--- src/rtl/spi_reg_bridge.sv ---
// spi_reg_bridge: command/address/data protocol over spi_slave bytes onto a register file.
// Define SPI_REG_BRIDGE_AUTOINC_EN to advance the address after every data or dummy byte.
module spi_reg_bridge #(
    parameter int         NUM_REGS = 16,
    parameter logic [7:0] ID_BYTE  = 8'hA5
) (
    input  logic       clk,
    input  logic       reset,
    input  logic [7:0] data_rx,
    input  logic       rx_valid,
    output logic       rx_read,
    output logic [7:0] data_tx,
    output logic       tx_valid,
    input  logic       tx_ready,
    input  logic       cs_n,
    input  logic [6:0] usr_addr,
    output logic [7:0] usr_rdata,
    output logic       wr_strobe,
    output logic [6:0] wr_addr,
    output logic [7:0] wr_data,
    output logic       addr_err
);
    localparam logic [7:0] NR   = 8'(NUM_REGS);
    localparam logic [6:0] LAST = 7'(NUM_REGS - 1);
    typedef enum logic [2:0] {ID_LOAD, CMD, WRITE, RD_LOAD, RD_WAIT} state_t;
    state_t     state, state_n;
    logic       cs_meta, cs_sync, cs_prev, frame_start, frame_end, accept;
    logic [6:0] addr, addr_n, adv_addr, rd_a;
    logic       tx_valid_n, wr_n, err_n, rd_oor, wr_ok;
    logic [7:0] data_tx_n, rd_byte, rd_raw;
    logic [7:0] regs [NUM_REGS];
    assign frame_start = cs_prev & ~cs_sync;
    assign frame_end   = ~cs_prev & cs_sync;
    assign accept      = rx_valid & ~rx_read;
`ifdef SPI_REG_BRIDGE_AUTOINC_EN
    assign adv_addr = (addr == LAST) ? 7'd0 : addr + 7'd1;
`else
    assign adv_addr = addr;
`endif
    // Read data is prepared for the address the FSM is about to move to.
    assign rd_a    = (state == CMD) ? data_rx[6:0] : adv_addr;
    assign rd_oor  = {1'b0, rd_a} >= NR;
    assign rd_byte = rd_oor ? 8'hFF : rd_raw;
    assign wr_ok   = {1'b0, addr} < NR;
    always_comb begin
        usr_rdata = 8'h00;
        rd_raw    = 8'h00;
        for (int i = 0; i < NUM_REGS; i++) begin
            if (usr_addr == 7'(i)) usr_rdata = regs[i];
            if (rd_a == 7'(i)) rd_raw = regs[i];
        end
    end
    always_comb begin
        state_n    = state;
        addr_n     = addr;
        tx_valid_n = tx_valid;
        data_tx_n  = data_tx;
        wr_n       = 1'b0;
        err_n      = addr_err & ~frame_start;
        case (state)
            ID_LOAD: begin
                if (!tx_valid) begin
                    tx_valid_n = 1'b1;
                    data_tx_n  = ID_BYTE;
                end else if (tx_ready) begin
                    tx_valid_n = 1'b0;
                    state_n    = CMD;
                end
            end
            CMD: if (accept) begin
                addr_n  = data_rx[6:0];
                state_n = data_rx[7] ? RD_LOAD : WRITE;
                if (data_rx[7]) begin
                    tx_valid_n = 1'b1;
                    data_tx_n  = rd_byte;
                    err_n      = err_n | rd_oor;
                end
            end
            WRITE: if (accept) begin
                wr_n   = wr_ok;
                err_n  = err_n | ~wr_ok;
                addr_n = adv_addr;
            end
            RD_LOAD: if (tx_valid && tx_ready) begin
                tx_valid_n = 1'b0;
                state_n    = RD_WAIT;
            end
            RD_WAIT: if (accept) begin
                addr_n     = adv_addr;
                state_n    = RD_LOAD;
                tx_valid_n = 1'b1;
                data_tx_n  = rd_byte;
                err_n      = err_n | rd_oor;
            end
            default: state_n = ID_LOAD;
        endcase
        // Frame end overrides the handshake but never the byte just accepted.
        if (frame_end) begin
            state_n    = ID_LOAD;
            tx_valid_n = 1'b0;
        end
    end
    always_ff @(posedge clk or posedge reset) begin
        if (reset) begin
            cs_meta   <= 1'b1;
            cs_sync   <= 1'b1;
            cs_prev   <= 1'b1;
            state     <= ID_LOAD;
            addr      <= 7'd0;
            rx_read   <= 1'b0;
            tx_valid  <= 1'b0;
            data_tx   <= ID_BYTE;
            wr_strobe <= 1'b0;
            wr_addr   <= 7'd0;
            wr_data   <= 8'h00;
            addr_err  <= 1'b0;
        end else begin
            cs_meta   <= cs_n;
            cs_sync   <= cs_meta;
            cs_prev   <= cs_sync;
            state     <= state_n;
            addr      <= addr_n;
            rx_read   <= accept;
            tx_valid  <= tx_valid_n;
            data_tx   <= data_tx_n;
            wr_strobe <= wr_n;
            addr_err  <= err_n;
            if (wr_n) begin
                wr_addr <= addr;
                wr_data <= data_rx;
            end
        end
    end
    always_ff @(posedge clk or posedge reset) begin
        if (reset) begin
            for (int i = 0; i < NUM_REGS; i++) regs[i] <= 8'h00;
        end else if (wr_strobe) begin
            for (int i = 0; i < NUM_REGS; i++) if (wr_addr == 7'(i)) regs[i] <= wr_data;
        end
    end
endmodule
--- config.mk ---
export PLATFORM = asap7
export DESIGN_NAME = spi_reg_bridge
export DESIGN_NICKNAME = d
export VERILOG_FILES = /design/src/rtl/spi_reg_bridge.sv
export SDC_FILE = /design/constraint.sdc
export NUM_CORES = 1
export LEC_CHECK = 0
export BUFFER_PORTS_ARGS = -buffer_cell BUFx4_ASAP7_75t_R
export CAP_MARGIN = 20
export CORE_UTILIZATION = 35
export CORNER = BC
export CTS_CLUSTER_DIAMETER = 40
export CTS_CLUSTER_SIZE = 25
export DETAILED_ROUTE_END_ITERATION = 6
export SETUP_SLACK_MARGIN = 50.0
export SLEW_MARGIN = 10
export SYNTH_ARGS = -nofsm -noshare
export SYNTH_HDL_FRONTEND = slang
export SYNTH_SLANG_ARGS = --single-unit
--- constraint.sdc ---
# times in ps, capacitances in fF
create_clock -name clk -period 447 [get_ports clk]
set_clock_uncertainty 10 [all_clocks]
set_input_delay 44.7 -clock clk [delete_from_list [all_inputs] [get_ports clk]]
set_output_delay 44.7 -clock clk [all_outputs]
set_load 10 [all_outputs]
After elaboration in Yosys (flattened, before gate mapping) --
Cells that the tools add are included.
Word-level totals: logic and storage cells 190, register bits after elaboration 168, output and inout port bits 35, input port bits 20
Operators by class: order comparisons 2, reductions and logical operators 27, muxes and demuxes 62, equal/unequal tests 60, bitwise gates (word level) 11
Operator list (count):
- two-way mux 8 bit | 37
- == test 7 x 4 -> 1 bit (second input constant) | 24
- == test 7 x 3 -> 1 bit (second input constant) | 12
- == test 7 x 2 -> 1 bit (second input constant) | 6
- AND reduction 2 bit | 17
- one-hot mux 8 bit (3 select lines) | 1
- == test 7 x 1 -> 1 bit (second input constant) | 3
- logical NOT 7 bit | 3
- two-way mux 3 bit | 6
- != test 3 bit (second input constant) | 6
- one-hot mux 3 bit (5 select lines) | 1
- two-way mux 1 bit | 14
- != test 2 bit (second input constant) | 5
- AND reduction 5 bit | 2
- greater-or-equal comparator 7 x 5 -> 1 bit (second input constant) | 1
- < comparator 7 x 5 -> 1 bit (second input constant) | 1
- two-way mux 7 bit | 1
- == test 3 x 2 -> 1 bit (second input constant) | 2
- AND reduction 6 bit | 1
- inverter 1 bit | 5
- nonzero test 5 bit | 1
- bitwise AND 1 bit | 4
- one-hot mux 1 bit (4 select lines) | 1
- == test 3 x 1 -> 1 bit (second input constant) | 1
- other kinds (6) | 7

Depth between registers and ports, before layout --
Gate-level depths: netlist of run 1.
depth after elaboration 23, mapped depth 10, mapped depth without buffers 8

Least setup slack after synthesis of run 1 --
OpenSTA, ideal clock, no wires.
path kind input to output, from input usr_addr[3], to output usr_rdata[3], stages on the path 7, arrival 248.8 ps, data required time 392.3 ps, slack 143.5 ps, path through OR4x1 > OR4x1 > OA211x2 > AO22x1 > OA211x2 > AO21x1 > NAND2x1
On the way: cells in the longest elaborated chain, start to end 17, elaborated cells between the ends (all ways) 32
Ends and longest elaborated chain:
- from (decl) | RTL line 16 | input logic [6:0] usr_addr,
- logical NOT 7 bit | RTL line 49 | if (usr_addr == 7'(i)) usr_rdata = regs[i];
- two-way mux 8 bit (15 in series) | RTL line 49
- two-way mux 8 bit * | RTL line 49
- to (decl) | RTL line 17 | output logic [7:0] usr_rdata,
Mark *: on every way between the ends. The rest lies on a longest branch, timed or not.

Worst setup path after layout of run 1 --
from input usr_addr[0], to output usr_rdata[6]
Same word-level chain as after synthesis.

==> impl_metrics.py, run 1 <==
metrics = {
    "placed_design": {
        "gp_congestion": 0.6152,
        "hpwl_mm": 2.802,
        "port_buffers": 54,
        "dpl-instance-area_um2": 157.9,
    },
    "route": {
        "drt_iter0_markers": 304,
        "vias": 11040,
        "wirelength_mm": 3.765,
        "drt-pass1-iter-count": 6,
        "routed_via_density": 7.950,
        "wl_per_cell_um": 2.711,
        "drc_errors": 0,
        "ant_nets": 0,
    },
    "final_layout": {
        "synthToLayoutAreaGrowth_pct": 13.79,
        "final_common_cell": "OA21x2",
        "layout.nets": 1249,
        "mostFrequentLayoutCells": "192 x OA21x2, 168 x DFFASRHQNx1, 168 x TIEHIx1, 157 x NAND2x1, 74 x INVx1",
        "n_antenna_cell": 0,
        "drive_gt1_share_pct": 35.21,
        "finalInstanceArea_um2": 164.3,
    },
    "min_path": {
        "whs_path_depth": 3,
        "worstHoldEndpoint": "wr_data[2]",
        "hold_class": "primary input to flip-flop",
        "hp-start": "data_rx[2]",
    },
    "run_status": {
        "status": "completed",
    },
    "timing": {
        "min_period_ps": 355.7,
        "worst_slew_pin_slew_ps": 133.3,
        "finalSetupViolCount": 0,
        "report.final.slew_viol_count": 0,
        "rsz0062_at_grt": "no",
        "hold_viol_final": 0,
        "finalSetupTns_ps": 0,
        "max_freq_ghz": 2.811,
        "max_slew_margin_pct": 58.34,
        "min_period_over_period_pct": 79.58,
        "holdWs_ps": 4.321,
    },
    "critical_path": {
        "r2r_slack_ps": 92,
        "worstPathMaxFanout": 32,
        "required_ps": 392,
        "cp-start-kind": "primary input",
        "arrival_ps": 301,
        "critPathKind": "primary input to primary output",
        "cp-end-kind": "primary output",
        "r2r-start": "state[1]",
        "worst-r2r-cell-count": 8,
        "reg2reg_to": "data_tx[4]",
    },
    "global_route": {
        "grt_overflow": 0,
        "grt_max_degree": 42,
        "grt_pass1_wl_mm": 5.613,
        "grt_pass1_vias": 9440,
        "grt_use_total_pct": 9.083,
    },
    "cts": {
        "clockBufferDepth": 2,
        "cts_tree": "built",
        "cts_buffers": 17,
        "clk_latency_ps": 67,
        "clock-sinks": 168,
        "h-tree-depth": 4,
        "clockRootBuffer": "BUFx4",
        "cts_setup_buffers": 0,
        "cts.clk_slew.worst_paths_ps": 13,
    },
    "floorplan": {
        "die_area_um2": 497.7,
        "dieHeight_um": 22.31,
        "io_pins": 55,
        "die_w_um": 22.31,
        "initial_core_util_pct": 35.69,
        "num_rows": 74,
        "fp.coreArea_um2": 404.6,
    },
    "synth": {
        "postSynthAreaPerCell_um2": 0.1424,
        "synth_ff_type": "DFFASRHQNx1",
        "netlist_area_um2": 144.4,
        "ys_ff_latch": 168,
        "yosys_warnings": 1,
        "synthDistinctLibCells": 39,
        "synthCells": 1014,
        "async_flop_share_pct": 100.0,
        "ys_seq_area_share_pct": 44.11,
    },
    "flow_run": {
        "maxCapViolCount": 0,
    },
    "pwr": {
        "power.density_mw_per_mm2": 9756,
        "vdd_drop_max_mv": 3.268,
        "p_leak_uw": 0.09104,
    },
}
[cell families (layout without fill, tap and decap cells)]
family	after synthesis	after routing	share of synthesized area (%)
compound gates	396	396	30.50
xor+xnor	1	1	0.1111
fa+ha+maj	1	1	0.09088
buf+inv	135	195	5.584
flops	168	168	44.11
other cells	1	168	0.03029
simple gates	312	312	19.58
[per-layer routing]
| layer | global-route usage, % | routed length, um |
|---|---|---|
| M2 | 23.34 | 1557 |
| M3 | 16.93 | 1769 |
| M4 | 2.464 | 372 |
| M5 | 1.900 | 67 |
| M6 | 0 | 0 |
| M7 | 0 | 0 |
[final cells by class]
class                           instances  area, um^2
Clock inverter                          7      0.5686
Clock buffer                           24       3.980
Sequential cell                       168       63.69
Fill cell                            1970       240.3
Multi-Input combinational cell        710       72.59
Timing Repair Buffer                   87       8.325
Tie cell                              168       7.348
Inverter                               77       3.485
Tap cell                              148       4.316
[worst max-delay path by stage]
stage	start	end
6_report	usr_addr[0]	usr_rdata[6]
5_1_grt	usr_addr[0]	usr_rdata[6]
4_1_cts	usr_addr[0]	usr_rdata[6]
3_5_place_dp	usr_addr[0]	usr_rdata[6]
3_3_place_gp	usr_addr[0]	usr_rdata[6]
2_1_floorplan	usr_addr[3]	usr_rdata[3]
[through the flow]
stage / total power (uW) / setup WS [ps] / utilization (%) / instances
2_1_floorplan: 1029 / 143.5 / - / 1181
4_1_cts: 1603 / 95.91 / 40.52 / 1384
6_report: 1603 / 91.26 / 40.61 / 1389
5_1_grt: 1652 / 84.30 / 40.61 / 1389
3_5_place_dp: 1135 / 96.14 / 39.03 / 1333
3_3_place_gp: 1131 / 100.2 / 38.96 / 1332
[cell usage after synthesis (6+ instances only)]
cell type	number	area, um^2
AND5x1	6	0.6998
OAI21x1	18	2.100
AND2x2	13	1.137
AO221x1	6	0.8748
AOI21x1	6	0.6998
OR2x2	12	1.050
OA22x2	43	6.269
OA21x2	192	19.60
BUFx2	50	3.645
OR4x1	14	1.429
NAND2x1	157	13.73
AND3x1	38	3.324
NOR2x1	12	1.050
AO21x1	61	5.336
OR3x1	47	4.112
DFFASRHQNx1	168	63.69
AO22x1	15	1.968
OA222x2	9	1.575
INVx1	75	3.281
OA211x2	36	4.199
[registers in the layout, indices dropped and copies added (netlist names)]
name	count
wr_addr	7
cs_meta	1
state	3
cs_sync	1
tx_valid	1
wr_strobe	1
addr	7
data_tx	8
rx_read	1
addr_err	1
wr_data	8
regs	128
cs_prev	1
[worst max-delay path, cell delays in order]
cell	delay [ps]
BUFx4	31
INVx1	38
OR4x1	50
OA22x2	24
AO22x1	19
OA211x2	27
AO21x1	20
NAND2x1	11
BUFx4	26
[power breakdown]
| group | total [uW] | internal [uW] | switching (uW) |
|---|---|---|---|
| sequential | 495 | 429 | 65.8 |
| combinational | 639 | 224 | 415 |
| clock | 469 | 248 | 221 |
| total | 1600 | 901 | 702 |
[what timing repair did]
action	4_1_cts	5_1_grt
resized for setup	0	0
hold buffers	20	5
endpoints found under the hold margin	32	5
(Power assumes the default switching activity.)
==> inputs of run 2 (changes only) <==
Clock period 447 ps to 360 ps, I/O delays scaled along.
==> run 2 against run 1 <==
Net effect:
- sequential cell count stayed put
- sequential share of layout area fell by 0.81 points
- first-iteration DRC count decreased by 1.6%
- cell count grew 2.3%
- non-clock buffer count is 31 higher
- via count rose by 1.4%
- largest power group unchanged
- setup slack got worse by 54 ps
- worst hold slack worse by 3.8 ps
- wire length up 2.2%
- global-route usage increased by 0.12 points
==> impl_metrics.py, run 2 (same netlist as run 1, synthesis figures left out) <==
metrics = {
    "final_layout": {
        "finalInstanceArea_um2": 167.8,
        "largestRegisters": "regs x128, data_tx x8, wr_data x8",
        "final_common_cell": "OA21x2",
        "largest_reg_flops": 128,
        "fin_cells": 1421,
        "drive_gt1_share_pct": 37.16,
        "layout.nets": 1280,
        "synthToLayoutAreaGrowth_pct": 16.22,
        "mostFrequentLayoutCells": "192 x OA21x2, 168 x DFFASRHQNx1, 168 x TIEHIx1, 157 x NAND2x1, 74 x INVx1",
        "top_register": "regs",
        "n_antenna_cell": 0,
    },
    "route": {
        "routed_via_density": 7.882,
        "ant_nets": 0,
        "vias": 11200,
        "wl_m2_mm": 1.581,
        "route.m3.wl_mm": 1.828,
        "drt-pass1-iter-count": 4,
        "wirelength_mm": 3.849,
        "wl_m4_um": 392,
        "drt_iter0_markers": 299,
        "drc_errors": 0,
        "wl_per_cell_um": 2.709,
    },
    "floorplan": {
        "die_w_um": 22.31,
        "initial_core_util_pct": 35.69,
        "dieHeight_um": 22.31,
        "fp.coreArea_um2": 404.6,
        "num_rows": 74,
        "die_area_um2": 497.7,
        "io_pins": 55,
    },
    "critical_path": {
        "required_ps": 314,
        "critPathSlowestCell": "DFFASRHQNx1",
        "cp-end-kind": "primary output",
        "critPathMostFrequentCell": "OA211x2",
        "worstPathMaxFanout": 2,
        "max_stage_delay_ps": 46,
        "cp-start-kind": "flip-flop",
        "critPathKind": "flip-flop to primary output",
        "arrival_ps": 277,
        "crit_chain": "NAND2x1 > OA211x2 > OAI21x1 > OA211x2 > AO22x1 > OA211x2 > AO21x1 > NAND2x1 > BUFx6f",
    },
    "pwr": {
        "power_uw": 2055,
        "vdd_drop_max_mv": 4.906,
        "p_leak_uw": 0.09630,
        "power.density_mw_per_mm2": 12250,
    },
    "cts": {
        "clock-sinks": 168,
        "cts_tree": "built",
        "clockRootBuffer": "BUFx4",
        "clockBufferDepth": 2,
        "h-tree-depth": 4,
        "cts_buffers": 17,
        "cts.clk_slew.worst_paths_ps": 13,
        "clk_latency_ps": 67,
    },
    "global_route": {
        "grt_pass1_vias": 9433,
        "grt_max_degree": 51,
        "grt_use_total_pct": 9.200,
        "grt_pass1_wl_mm": 5.670,
        "grt_overflow": 0,
    },
    "timing": {
        "finalSetupTns_ps": 0,
        "min_period_over_period_pct": 89.72,
        "worst_slew_pin_slew_ps": 164.6,
        "max_slew_margin_pct": 48.55,
        "holdWs_ps": 0.5566,
        "hold_viol_final": 0,
        "min_period_ps": 323.0,
        "report.final.slew_viol_count": 0,
        "finalSetupViolCount": 0,
        "rsz0062_at_grt": "yes",
        "max_freq_ghz": 3.096,
    },
    "placed_design": {
        "dpl-instance-area_um2": 158.6,
        "hpwl_mm": 2.853,
        "place_inst": 1343,
        "port_buffers": 54,
        "gp_congestion": 0.6299,
    },
    "run_status": {
        "status": "completed",
    },
    "min_path": {
        "hold_class": "primary input to async pin",
    },
    "flow_run": {
        "maxCapViolCount": 0,
    },
}
## run 2: cell count changes in the layout (fill, tap and decap cells not counted), sizes merged
cell / before / now
INV: 84 / 87
BUF: 111 / 140
## run 2: worst paths after layout
check | start | to | cells past startpoint | slack, ps
setup reg to reg | state[1] | data_tx[1] | 8 | 56
hold / removal | reset | regs[74] | 3 | 0.6
hold reg to reg | cs_meta | cs_sync | 1 | 21
setup / recovery | regs[99] | usr_rdata[3] | 9 | 37
min in group clk | data_rx[1] | addr[1] | 4 | 5
max in group asynchronous | reset | regs[6] | 4 | 248
## run 2: where the power goes
| part | switching (uW) | total (uW) | internal (uW) |
|---|---|---|---|
| combinational | 539 | 839 | 300 |
| sequential | 68.2 | 601 | 533 |
| clock | 286 | 615 | 329 |
## run 2: critical path: cells and delay by family (launching register included)
kind,cells,cell delay [ps]
compound gates,6,121
buf+inv,1,19
flops,1,46
simple gates,2,22
## run 2: cell type report
cell class,count,area (um^2)
Fill cell,2035,236.8
Multi-Input combinational cell,710,72.77
Clock buffer,22,4.097
Clock inverter,10,0.8165
Timing Repair Buffer,118,11.28
Sequential cell,168,63.69
Tap cell,148,4.316
Inverter,77,3.485
Tie cell,168,7.348
## run 2: repair_timing
item	4_1_cts	5_1_grt
hold buffers	23	1
hold endpoints to repair	46	1
setup endpoints to repair	12	11
setup buffers	15	7
pin swaps	29	17
gates resized for setup	16	4
## run 2: per-layer routing
layer  up-vias  track usage, %
M7           -               0
M2        6484           23.44
M6           2               0
M5           3           1.379
M3         726           17.45
M4          53           2.834
M1        3933               -
## run 2: through the flow
stage	setup slack, ps	utilization [%]
floorplan	73.94	-
global placement	37.42	39.21
detailed placement	34.95	39.21
CTS	36.15	41.26
global route	27.58	41.47
finish	37.02	41.47
